File: src/rtl/i2c_arb_pkg.sv
// Shared types and widths for the i2c_master_arbiter slice.
// Contents: FSM state enum, I2C address/data widths, watchdog width,
// the latched command payload struct and an index-width helper.
package i2c_arb_pkg;

  localparam int unsigned I2C_ADDR_W = 7;
  localparam int unsigned I2C_DATA_W = 8;
  localparam int unsigned WDOG_W     = 16;
  localparam int unsigned HOLD_W     = 4;

  typedef enum logic [2:0] {
    ST_IDLE,
    ST_ARB,
    ST_START,
    ST_WAIT_LOW,
    ST_BUSY,
    ST_DONE
  } arb_state_e;

  // Command latched from the winning requester for one transaction.
  typedef struct packed {
    logic [I2C_ADDR_W-1:0] addr;
    logic [I2C_DATA_W-1:0] data;
    logic                  rw;
  } i2c_cmd_t;

  // Width of a requester index; never narrower than one bit.
  function automatic int unsigned idx_width(input int unsigned n);
    return (n > 1) ? $clog2(n) : 1;
  endfunction

endpackage

File: src/rtl/i2c_master_arbiter_if.sv
// Bundle of requester-side and i2c_master-side signals for the arbiter.
// Modports:
//   master : arbiter view (drives gnt/done/rdata/err and the m_* command)
//   slave  : environment view (requesters plus the i2c_master)
interface i2c_master_arbiter_if #(
  parameter int unsigned NUM_REQ = 4
);
  import i2c_arb_pkg::*;

  logic [NUM_REQ-1:0]            req_i;
  logic [NUM_REQ*I2C_ADDR_W-1:0] addr_i;
  logic [NUM_REQ*I2C_DATA_W-1:0] wdata_i;
  logic [NUM_REQ-1:0]            rw_i;
  logic [NUM_REQ-1:0]            gnt_o;
  logic [NUM_REQ-1:0]            done_o;
  logic [I2C_DATA_W-1:0]         rdata_o;
  logic                          err_o;
  logic [I2C_ADDR_W-1:0]         m_addr;
  logic [I2C_DATA_W-1:0]         m_data_in;
  logic                          m_rw;
  logic                          m_enable;
  logic                          m_ready;
  logic [I2C_DATA_W-1:0]         m_data_out;

  modport master (
    input  req_i, addr_i, wdata_i, rw_i, m_ready, m_data_out,
    output gnt_o, done_o, rdata_o, err_o, m_addr, m_data_in, m_rw, m_enable
  );

  modport slave (
    output req_i, addr_i, wdata_i, rw_i, m_ready, m_data_out,
    input  gnt_o, done_o, rdata_o, err_o, m_addr, m_data_in, m_rw, m_enable
  );

endinterface

File: src/rtl/rr_arbiter.sv
// Combinational round-robin picker: first set req bit searching upward
// from ptr+1 (mod NUM_REQ). The pointer register lives in the parent.
// Ports: req (requests), ptr (last winner) -> gnt (one-hot), idx, any.
module rr_arbiter
  import i2c_arb_pkg::*;
#(
  parameter int unsigned NUM_REQ = 4
) (
  input  logic [NUM_REQ-1:0]            req,
  input  logic [idx_width(NUM_REQ)-1:0] ptr,
  output logic [NUM_REQ-1:0]            gnt,
  output logic [idx_width(NUM_REQ)-1:0] idx,
  output logic                          any
);

  localparam int unsigned IDX_W = idx_width(NUM_REQ);

  logic        w_found;
  int unsigned w_pos;

  // Scan NUM_REQ positions starting just after the previous winner.
  always_comb begin
    gnt     = '0;
    idx     = '0;
    any     = |req;
    w_found = 1'b0;
    w_pos   = 0;
    for (int unsigned i = 1; i <= NUM_REQ; i++) begin
      w_pos = (32'(ptr) + i) % NUM_REQ;
      if (!w_found && req[IDX_W'(w_pos)]) begin
        w_found           = 1'b1;
        gnt[IDX_W'(w_pos)] = 1'b1;
        idx               = IDX_W'(w_pos);
      end
    end
  end

endmodule

File: src/rtl/i2c_master_arbiter.sv
// Round-robin arbiter/sequencer sharing one i2c_master between NUM_REQ
// requesters: picks a winner, latches its command onto the master, pulses
// the enable, follows i2c_ready through the transfer and returns done/rdata.
// Ports: clk, i2c_reset_n (async active-low), bus (i2c_master_arbiter_if.master).
// Optional build macro I2C_ARB_TIMEOUT_EN adds a watchdog that ends a stuck
// transfer after TIMEOUT_CYCLES with err_o; otherwise err_o is tied low.
module i2c_master_arbiter
  import i2c_arb_pkg::*;
#(
  parameter int unsigned NUM_REQ        = 4,
  parameter int unsigned EN_HOLD        = 1,
  parameter int unsigned TIMEOUT_CYCLES = 4096
) (
  input  logic                  clk,
  input  logic                  i2c_reset_n,
  i2c_master_arbiter_if.master  bus
);

  localparam int unsigned IDX_W = idx_width(NUM_REQ);

  arb_state_e         r_state;
  logic [IDX_W-1:0]   r_ptr;
  logic [IDX_W-1:0]   r_win;
  logic [HOLD_W-1:0]  r_hold;

  logic [NUM_REQ-1:0] w_gnt;
  logic [IDX_W-1:0]   w_idx;
  logic               w_any;
  i2c_cmd_t           w_cmd;
  logic               w_wdog_hit;

  rr_arbiter #(.NUM_REQ(NUM_REQ)) u_rr (
    .req (bus.req_i),
    .ptr (r_ptr),
    .gnt (w_gnt),
    .idx (w_idx),
    .any (w_any)
  );

  // Select the candidate winner's command fields.
  always_comb begin
    w_cmd = '0;
    for (int unsigned k = 0; k < NUM_REQ; k++) begin
      if (w_gnt[k]) begin
        w_cmd.addr = bus.addr_i[k*I2C_ADDR_W +: I2C_ADDR_W];
        w_cmd.data = bus.wdata_i[k*I2C_DATA_W +: I2C_DATA_W];
        w_cmd.rw   = bus.rw_i[k];
      end
    end
  end

`ifdef I2C_ARB_TIMEOUT_EN
  logic [WDOG_W-1:0] r_wdog;

  // Zero outside the wait states, so it is clear on every WAIT_LOW entry.
  always_ff @(posedge clk or negedge i2c_reset_n) begin
    if (!i2c_reset_n) begin
      r_wdog <= '0;
    end else if (r_state == ST_WAIT_LOW || r_state == ST_BUSY) begin
      r_wdog <= r_wdog + WDOG_W'(1);
    end else begin
      r_wdog <= '0;
    end
  end

  assign w_wdog_hit = (r_wdog == WDOG_W'(TIMEOUT_CYCLES - 1));
`else
  localparam int unsigned unused_timeout_cycles = TIMEOUT_CYCLES;
  assign w_wdog_hit = 1'b0;
  assign bus.err_o  = 1'b0;
`endif

  // Transaction sequencer; every output is a register of this block.
  always_ff @(posedge clk or negedge i2c_reset_n) begin
    if (!i2c_reset_n) begin
      r_state       <= ST_IDLE;
      r_ptr         <= IDX_W'(NUM_REQ - 1);
      r_win         <= '0;
      r_hold        <= '0;
      bus.gnt_o     <= '0;
      bus.done_o    <= '0;
      bus.rdata_o   <= '0;
      bus.m_addr    <= '0;
      bus.m_data_in <= '0;
      bus.m_rw      <= 1'b0;
      bus.m_enable  <= 1'b0;
`ifdef I2C_ARB_TIMEOUT_EN
      bus.err_o     <= 1'b0;
`endif
    end else begin
      case (r_state)
        ST_IDLE: begin
          if ((|bus.req_i) && bus.m_ready) r_state <= ST_ARB;
        end
        ST_ARB: begin
          if (w_any) begin
            r_win         <= w_idx;
            bus.gnt_o     <= w_gnt;
            bus.m_addr    <= w_cmd.addr;
            bus.m_data_in <= w_cmd.data;
            bus.m_rw      <= w_cmd.rw;
            r_state       <= ST_START;
          end else begin
            r_state <= ST_IDLE;
          end
        end
        // Enable rises on the first START edge and stays up EN_HOLD cycles.
        ST_START: begin
          if (!bus.m_enable) begin
            bus.m_enable <= 1'b1;
            r_hold       <= HOLD_W'(1);
          end else if (r_hold == HOLD_W'(EN_HOLD)) begin
            bus.m_enable <= 1'b0;
            r_state      <= ST_WAIT_LOW;
          end else begin
            r_hold <= r_hold + HOLD_W'(1);
          end
        end
        ST_WAIT_LOW: begin
          if (w_wdog_hit) begin
            bus.done_o <= bus.gnt_o;
`ifdef I2C_ARB_TIMEOUT_EN
            bus.err_o  <= 1'b1;
`endif
            r_state    <= ST_DONE;
          end else if (!bus.m_ready) begin
            r_state <= ST_BUSY;
          end
        end
        // done_o is loaded here so it shows one edge after ready is seen high.
        ST_BUSY: begin
          if (bus.m_ready) begin
            bus.done_o <= bus.gnt_o;
            if (bus.m_rw) bus.rdata_o <= bus.m_data_out;
            r_state    <= ST_DONE;
          end else if (w_wdog_hit) begin
            bus.done_o <= bus.gnt_o;
`ifdef I2C_ARB_TIMEOUT_EN
            bus.err_o  <= 1'b1;
`endif
            r_state    <= ST_DONE;
          end
        end
        ST_DONE: begin
          bus.done_o <= '0;
`ifdef I2C_ARB_TIMEOUT_EN
          bus.err_o  <= 1'b0;
`endif
          bus.gnt_o  <= '0;
          r_ptr      <= r_win;
          r_state    <= ST_IDLE;
        end
        default: r_state <= ST_IDLE;
      endcase
    end
  end

endmodule
File: src/flat_wrapper.sv
// flat-port wrapper written by rule: the top's interface ports become plain ports
module i2c_master_arbiter_flat import i2c_arb_pkg::*;
#(
  parameter int unsigned NUM_REQ        = 4,
  parameter int unsigned EN_HOLD        = 1,
  parameter int unsigned TIMEOUT_CYCLES = 4096
)
  (clk, i2c_reset_n, bus_req_i, bus_addr_i, bus_wdata_i, bus_rw_i, bus_m_ready, bus_m_data_out, bus_gnt_o, bus_done_o, bus_rdata_o, bus_err_o, bus_m_addr, bus_m_data_in, bus_m_rw, bus_m_enable);
  i2c_master_arbiter_if #(.NUM_REQ(NUM_REQ)) bus_i ();
  input  logic clk;
  input  logic i2c_reset_n;
  input wire logic [$bits(bus_i.req_i)-1:0] bus_req_i;
  input wire logic [$bits(bus_i.addr_i)-1:0] bus_addr_i;
  input wire logic [$bits(bus_i.wdata_i)-1:0] bus_wdata_i;
  input wire logic [$bits(bus_i.rw_i)-1:0] bus_rw_i;
  input wire logic [$bits(bus_i.m_ready)-1:0] bus_m_ready;
  input wire logic [$bits(bus_i.m_data_out)-1:0] bus_m_data_out;
  output wire logic [$bits(bus_i.gnt_o)-1:0] bus_gnt_o;
  output wire logic [$bits(bus_i.done_o)-1:0] bus_done_o;
  output wire logic [$bits(bus_i.rdata_o)-1:0] bus_rdata_o;
  output wire logic [$bits(bus_i.err_o)-1:0] bus_err_o;
  output wire logic [$bits(bus_i.m_addr)-1:0] bus_m_addr;
  output wire logic [$bits(bus_i.m_data_in)-1:0] bus_m_data_in;
  output wire logic [$bits(bus_i.m_rw)-1:0] bus_m_rw;
  output wire logic [$bits(bus_i.m_enable)-1:0] bus_m_enable;
  assign bus_i.req_i = bus_req_i;
  assign bus_i.addr_i = bus_addr_i;
  assign bus_i.wdata_i = bus_wdata_i;
  assign bus_i.rw_i = bus_rw_i;
  assign bus_i.m_ready = bus_m_ready;
  assign bus_i.m_data_out = bus_m_data_out;
  assign bus_gnt_o = bus_i.gnt_o;
  assign bus_done_o = bus_i.done_o;
  assign bus_rdata_o = bus_i.rdata_o;
  assign bus_err_o = bus_i.err_o;
  assign bus_m_addr = bus_i.m_addr;
  assign bus_m_data_in = bus_i.m_data_in;
  assign bus_m_rw = bus_i.m_rw;
  assign bus_m_enable = bus_i.m_enable;
  i2c_master_arbiter #(.NUM_REQ(NUM_REQ), .EN_HOLD(EN_HOLD), .TIMEOUT_CYCLES(TIMEOUT_CYCLES)) u_core (.clk(clk), .i2c_reset_n(i2c_reset_n), .bus(bus_i));
endmodule
File: config.mk
export PLATFORM = ihp-sg13g2
export DESIGN_NAME = i2c_master_arbiter_flat
export DESIGN_NICKNAME = d
export VERILOG_FILES = /design/src/rtl/i2c_arb_pkg.sv /design/src/rtl/i2c_master_arbiter_if.sv /design/src/rtl/rr_arbiter.sv /design/src/rtl/i2c_master_arbiter.sv /design/src/flat_wrapper.sv
export SDC_FILE = /design/constraint.sdc
export NUM_CORES = 1
export LEC_CHECK = 0
export ABC_AREA = 1
export BUFFER_PORTS_ARGS = -buffer_cell sg13g2_buf_2
export CORE_MARGIN = 20
export CORE_UTILIZATION = 52
export CTS_CLUSTER_DIAMETER = 150
export CTS_CLUSTER_SIZE = 8
export DETAILED_ROUTE_END_ITERATION = 7
export GPL_TIMING_DRIVEN = 0
export PLACE_DENSITY_LB_ADDON = 0.05
export SLEW_MARGIN = 20
export SYNTH_ARGS = -nofsm -noshare
export SYNTH_HDL_FRONTEND = slang
export SYNTH_SLANG_ARGS = --single-unit
File: constraint.sdc
create_clock -name clk -period 1.6 [get_ports clk]
set_clock_uncertainty 0.1 [all_clocks]
set_input_delay 0.48 -clock clk [delete_from_list [all_inputs] [get_ports clk]]
set_output_delay 0.48 -clock clk [all_outputs]
set_load 0.1 [all_outputs]
* Yosys cells after proc, flatten, opt, wreduce, memory -nomap -nowiden
Index checks and enable logic that the tools add are counted.
** Operators by class
- Add/subtract/negate cells :: 5
- Magnitude comparators :: 8
- Equality and inequality tests :: 13
- Multiplexer cells :: 46
- Bitwise logic cells :: 3
- Reductions and logical operators :: 21
** Operator list (count)
- 16-bit 2-to-1 mux :: 4
- 4-bit 2-to-1 mux :: 8
- 4-bit one-hot mux with 2 select lines :: 2
- 3-bit 2-to-1 mux :: 5
- 3-bit one-hot mux with 5 select lines :: 1
- 1-bit 2-to-1 mux :: 13
- 2-bit by 3-bit < comparator with 1-bit output (second input constant) :: 4
- 4-bit OR :: 3
- 2-bit 2-to-1 mux :: 5
- 1-bit binary-select mux with 2-bit select :: 4
- 1-bit demux with 2-bit select :: 4
- 2-bit by 1-bit greater-or-equal comparator with 1-bit output (second input constant) :: 4
- 1-bit logical AND :: 8
- 2-bit != test (second input constant) :: 4
- 2-bit AND reduction :: 4
- 3-bit by 2-bit equality test with 1-bit output (second input constant) :: 2
- 3-bit equality test (second input constant) :: 2
- 2-bit by 1-bit != test with 1-bit output (second input constant) :: 3
- 5-bit AND reduction :: 1
- 2-bit by 1-bit adder with 2-bit output (second input constant) :: 2
- 2-bit adder (second input constant) :: 2
- 4-bit by 1-bit adder with 4-bit output (second input constant) :: 1
- 4-bit by 1-bit equality test with 1-bit output (second input constant) :: 1
- 2-bit nonzero test :: 2
- other kinds (5) :: 7
** Storage, ports and cells
- Flip-flop bits (word level) :: 44
- Bits of input ports :: 79

* Logic depth before layout (Yosys ltp)
- Depth in word-level cells :: 17
- Mapped depth :: 16
- Depth with buffers taken out :: 14

* Modules after synthesis
A second synthesis with hierarchy kept.
** Second synthesis, totals
- Cell total of the unflattened synthesis :: 366
- Area total of the unflattened synthesis :: 5019.6 um2
** Modules (own cells, without submodules)
- i2c_master_arbiter :: instances 1, cells an instance 279, area each 4215.8 um2
- rr_arbiter :: instances 1, cells an instance 87, area each 803.8 um2

* Least setup slack after synthesis
OpenSTA, ideal clock, no wires.
- Path kind :: in2reg
- Start :: input port bus_req_i[3]
- End :: register, netlist name u_core.bus.m_addr[2]
- Setup time :: 120 ps
- Arrival :: 1331 ps
- Required time :: 1380 ps
- Slack :: 49 ps
- Stages :: 12
- Cell sequence :: nand2_1 nand2_1 nand2_1 nand2_1 nor2_2 nand2_2 o21ai_1 nor2_2 buf_8 nor2b_2 nor3_2 nor2_2
** Between the ends
- Word-level cells in the longest chain between the ends :: 16
- Elaborated cells on any way between the ends :: 30
- Classes of those cells :: mux: 19; bitwise: 3; reduce/logical: 8
** RTL lines
- from (decl) :: line flat_wrapper.sv:12 : input wire logic [$bits(bus_i.req_i)-1:0] bus_req_i;
- 1-bit binary-select mux with 2-bit select :: line rr_arbiter.sv:30 : if (!w_found && req[IDX_W'(w_pos)]) begin
- 1-bit 2-to-1 mux (implied by the code) :: line rr_arbiter.sv:30
- 1-bit 2-to-1 mux :: line rr_arbiter.sv:30
- 1-bit logical NOT :: line rr_arbiter.sv:30
- 1-bit logical AND :: line rr_arbiter.sv:30
- 1-bit 2-to-1 mux :: line rr_arbiter.sv:30
- 1-bit logical NOT :: line rr_arbiter.sv:30
- 1-bit logical AND :: line rr_arbiter.sv:30
- 1-bit 2-to-1 mux :: line rr_arbiter.sv:30
- 1-bit logical NOT :: line rr_arbiter.sv:30
- 1-bit logical AND :: line rr_arbiter.sv:30
- 4-bit 2-to-1 mux :: line rr_arbiter.sv:30
- 16-bit 2-to-1 mux (4 in series) :: line i2c_master_arbiter.sv:44 : if (w_gnt[k]) begin
Parallel ways exist; a longest one is shown, timed or not. The select of a mux whose other input is x is not followed.
A chain may end at the register's enable or synchronous reset.

* Worst setup path after layout
- Start :: register u_core.r_ptr[0]
- End :: register, netlist name u_core.bus.m_addr[1]
** Between the ends
- Word-level cells in the longest chain between the ends :: 17
- Elaborated cells on any way between the ends :: 52
- Classes of those cells :: add/sub: 4; order compare: 8; mux: 27; bitwise: 3; reduce/logical: 10
** RTL lines
- from (decl) :: line i2c_master_arbiter.sv:22 : logic [IDX_W-1:0] r_ptr;
- from (signal assigned) :: line i2c_master_arbiter.sv:77 : r_ptr <= IDX_W'(NUM_REQ - 1);
- from (signal assigned) :: line i2c_master_arbiter.sv:150 : r_ptr <= r_win;
- parallel branches: the longest is 12 deep, another holds 2-bit by 3-bit < comparator with 1-bit output
- 4-bit 2-to-1 mux (*) :: line rr_arbiter.sv:30
- 16-bit 2-to-1 mux (3 in series) :: line i2c_master_arbiter.sv:44
- 16-bit 2-to-1 mux (*) :: line i2c_master_arbiter.sv:44
Every way passes the cells marked *. The select of a mux whose other input is x is not followed.

==> flow_summary.ini <==
[run_status]
status = complete, but fails checks
violations = setup timing

[sta]
setup_tns_ns = -0.8689
worst_pin_slew_ns = 0.2550
drv_fanout = 0
drv_slew = 0
fin_ws_ns = -0.09266
clock.fmax_mhz = 590.8
finalSetupViolCount = 17
max_slew_margin_pct = 89.83
rsz0062_at_grt = true
hold_violations = 0
period_minus_slack_ns = 1.693
period_share_pct = 105.8

[final_layout]
nets = 646
diodes = 0
syn_to_final_growth_pct = 44.44
fill_cells = 390
fin_cells = 569
drive_above_1_share_pct = 44.99

[setup_path]
rrSetupSlack_ns = -0.09
reg2reg_depth = 17
critPathArrivalTime_ns = 1.71
r2r_start = u_core.r_ptr[0]$_DFFE_PN1P_
startpoint = u_core.r_ptr[0]$_DFFE_PN1P_
worstSetupStartpointType = flop
crit_path_max_fanout = 8
critical_path_class = reg -> reg
cp_slowest_cell = dfrbpq_2
crit_required_ns = 1.61
crit_path_end_kind = flop
critical_path.most_common_cell = nand2_2
cp_cell_sequence = buf_8, buf_16, nand2_2, nand2_2, nand2_2, nand2_2, nor2_2, buf_1, nand3_1, nand3_1, buf_8, buf_16, buf_16, nand2_1, nand2_1, nor3_2, nor2b_2
slowest_delay_ns = 0.22

[placed_design]
gp_congestion = 0.5734
io_buffers = 111
hpwlAfterDp_um = 9853
placedCellCount = 499

[floorplanning]
dieArea_um2 = 19450
start_util_pct = 55.05
die_y_um = 139.5
tap_cells = 0
die_w_um = 139.5
top_level_ports = 113
core_um2 = 9344
num_rows = 25

[synthesis]
synth_area_per_cell_um2 = 13.83
yosysUniqueCellTypes = 25
yosys_warnings = 1
synth_cells = 372
seq_area_frac_synth_pct = 41.90
synth_nets = 451
synth-seq-cells = 44
synth_area_um2 = 5144

[cts]
clock_sinks = 44
cts_tree = done
clk_pin_slew_ns = 0.05
clock_latency_ns = 0.23
cts_buffers = 9
cts-root-buf = buf_4
cts_buffer_depth = 2
htreeDepth = 3

[drt]
drc = 0
drtIter0Drc = 149
wl_per_cell_um = 23.95
via_count = 3038
vias_per_cell = 5.339
dr.pass1.iters = 4
wl_um = 13630
ant_nets = 0

[global_routing]
first_global_vias = 3055
overflow = 0
antenna_found_initial = 0
grt_start_max_net_pins = 9
grt_usage_pct = 9.123
grt_pass1_wl_um = 19690

[pwr]
vdd_ir_drop_max_mv = 8.368
power_per_cell_area_nw_per_um2 = 1126
p_leak_nw = 185.8

[hold_path]
hp-class = reg -> reg
holdPathStages = 2
hold_start = u_core.bus.done_o[1]$_DFFE_PN0P_

[run]
maxCapViolCount = 0
## power breakdown
group	switching [mW]	internal, mW	total, mW
Sequential	0.190	2.18	2.37
Clock	0.247	0.214	0.462
Combinational	3.20	2.33	5.53
## registers in the layout, indices dropped and copies added (netlist names)
signal / count
u_core.bus.m_data_in: 8
u_core.bus.rdata_o: 8
u_core.bus.m_addr: 7
u_core.bus.done_o: 4
u_core.bus.gnt_o: 4
u_core.r_hold: 4
u_core.r_state: 3
u_core.r_ptr: 2
u_core.r_win: 2
u_core.bus.m_enable: 1
u_core.bus.m_rw: 1
## per-stage QoR
step                      cell area [um^2]  hold slack (ns)  power [mW]  utilization [%]  setup slack (ns)
after floorplan                       5144           0.1576       5.497                -           0.04900
after global placement                6151           0.1689       6.264            65.83           -0.3312
after detailed placement              6267           0.1782       6.427            67.07           -0.4941
after CTS                             6911           0.1923       7.496            73.96         -0.002534
after global routing                  7430           0.2091       8.792            79.51           -0.1907
final                                 7430           0.1882       8.365            79.51          -0.09266
## synth_stat cells, drive strengths merged
cell,n,share of area [%]
buf,13,4.6
tielo,1,0.14
inv,28,3.2
nor2,28,4.5
nand3,12,2.1
nor3,24,5.5
nand3b,1,0.25
xnor2,1,0.28
nor2b,34,7.2
dfrbpq,44,42
mux2,8,2.8
o21ai,19,3.4
a21o,1,0.25
nand2,134,20
nand2b,16,2.8
a21oi,7,1.2
nor4,1,0.21
## critical path: cells and delay by family (launching register included)
kind                   cells  cell delay [ns]
buffers and inverters      6             0.51
and+or+nand+nor           11             0.74
DFF                        1             0.22
## cell type report
cell class              count  area (um^2)  area share, %
clock buffers               9        130.6          1.758
clock inverters             4        21.77         0.2930
flip-flops and latches     44         2157          29.04
plain buffers              12        255.8          3.443
inverters                  28        166.9          2.247
multi-input cells         286         2816          37.90
tie cells                   1        7.258        0.09768
repair buffers            185         1874          25.23
## worst paths after layout
kind	to
max	u_core.bus.m_addr[1]$_DFFE_PN0P_
min	u_core.bus.done_o[1]$_DFFE_PN0P_
max reg2reg	u_core.bus.m_addr[1]$_DFFE_PN0P_
min reg2reg	u_core.bus.done_o[1]$_DFFE_PN0P_
max in group asynchronous	u_core.bus.done_o[3]$_DFFE_PN0P_
min in group asynchronous	u_core.bus.rdata_o[0]$_DFFE_PN0P_
## layer usage
layer	wire length (um)	track usage, %	vias up
Metal1	-	-	1595
Metal2	7292	23.09	1336
Metal3	5736	14.38	107
Metal4	599	0.09590	0
Metal5	0	0	-
## placed cells by master, fill, tap and decap left out
cell	count
buf_8	17
nand3_1	12
nor2_1	15
mux2_1	8
nor3_1	9
nand3b_1	1
nand2_2	55
dfrbpq_2	1
nor2_2	13
inv_1	28
a21o_1	1
buf_4	12
inv_2	2
a21oi_1	7
nor3_2	15
dfrbpq_1	43
tielo	1
nor2b_2	17
nand2_1	79
buf_1	56
inv_4	2
buf_2	116
nand2b_1	16
buf_16	5
xnor2_1	1
o21ai_1	19
nor4_2	1
nor2b_1	17
## what timing repair did
item                       4_1_cts  5_1_grt
resized for setup               38       66
pin swaps                       19       21
setup buffers                   43       18
hold buffers                     0        0
setup endpoints to repair       21       20
## kinds of logic (layout without fill, tap and decap cells)
family                    count (synthesis)  count (layout)  share of synthesized area (%)
xor gates and xnor gates                  1               1                         0.2822
buffers and inverters                    41             238                          7.725
DFF                                      44              44                          41.90
and+or+nand+nor                         250             250                          42.29
muxes                                     8               8                          2.822
AOI/OAI and AO/OA                        27              27                          4.832
other                                     1               1                         0.1411
Note: power is estimated with default switching activity, not from simulation.
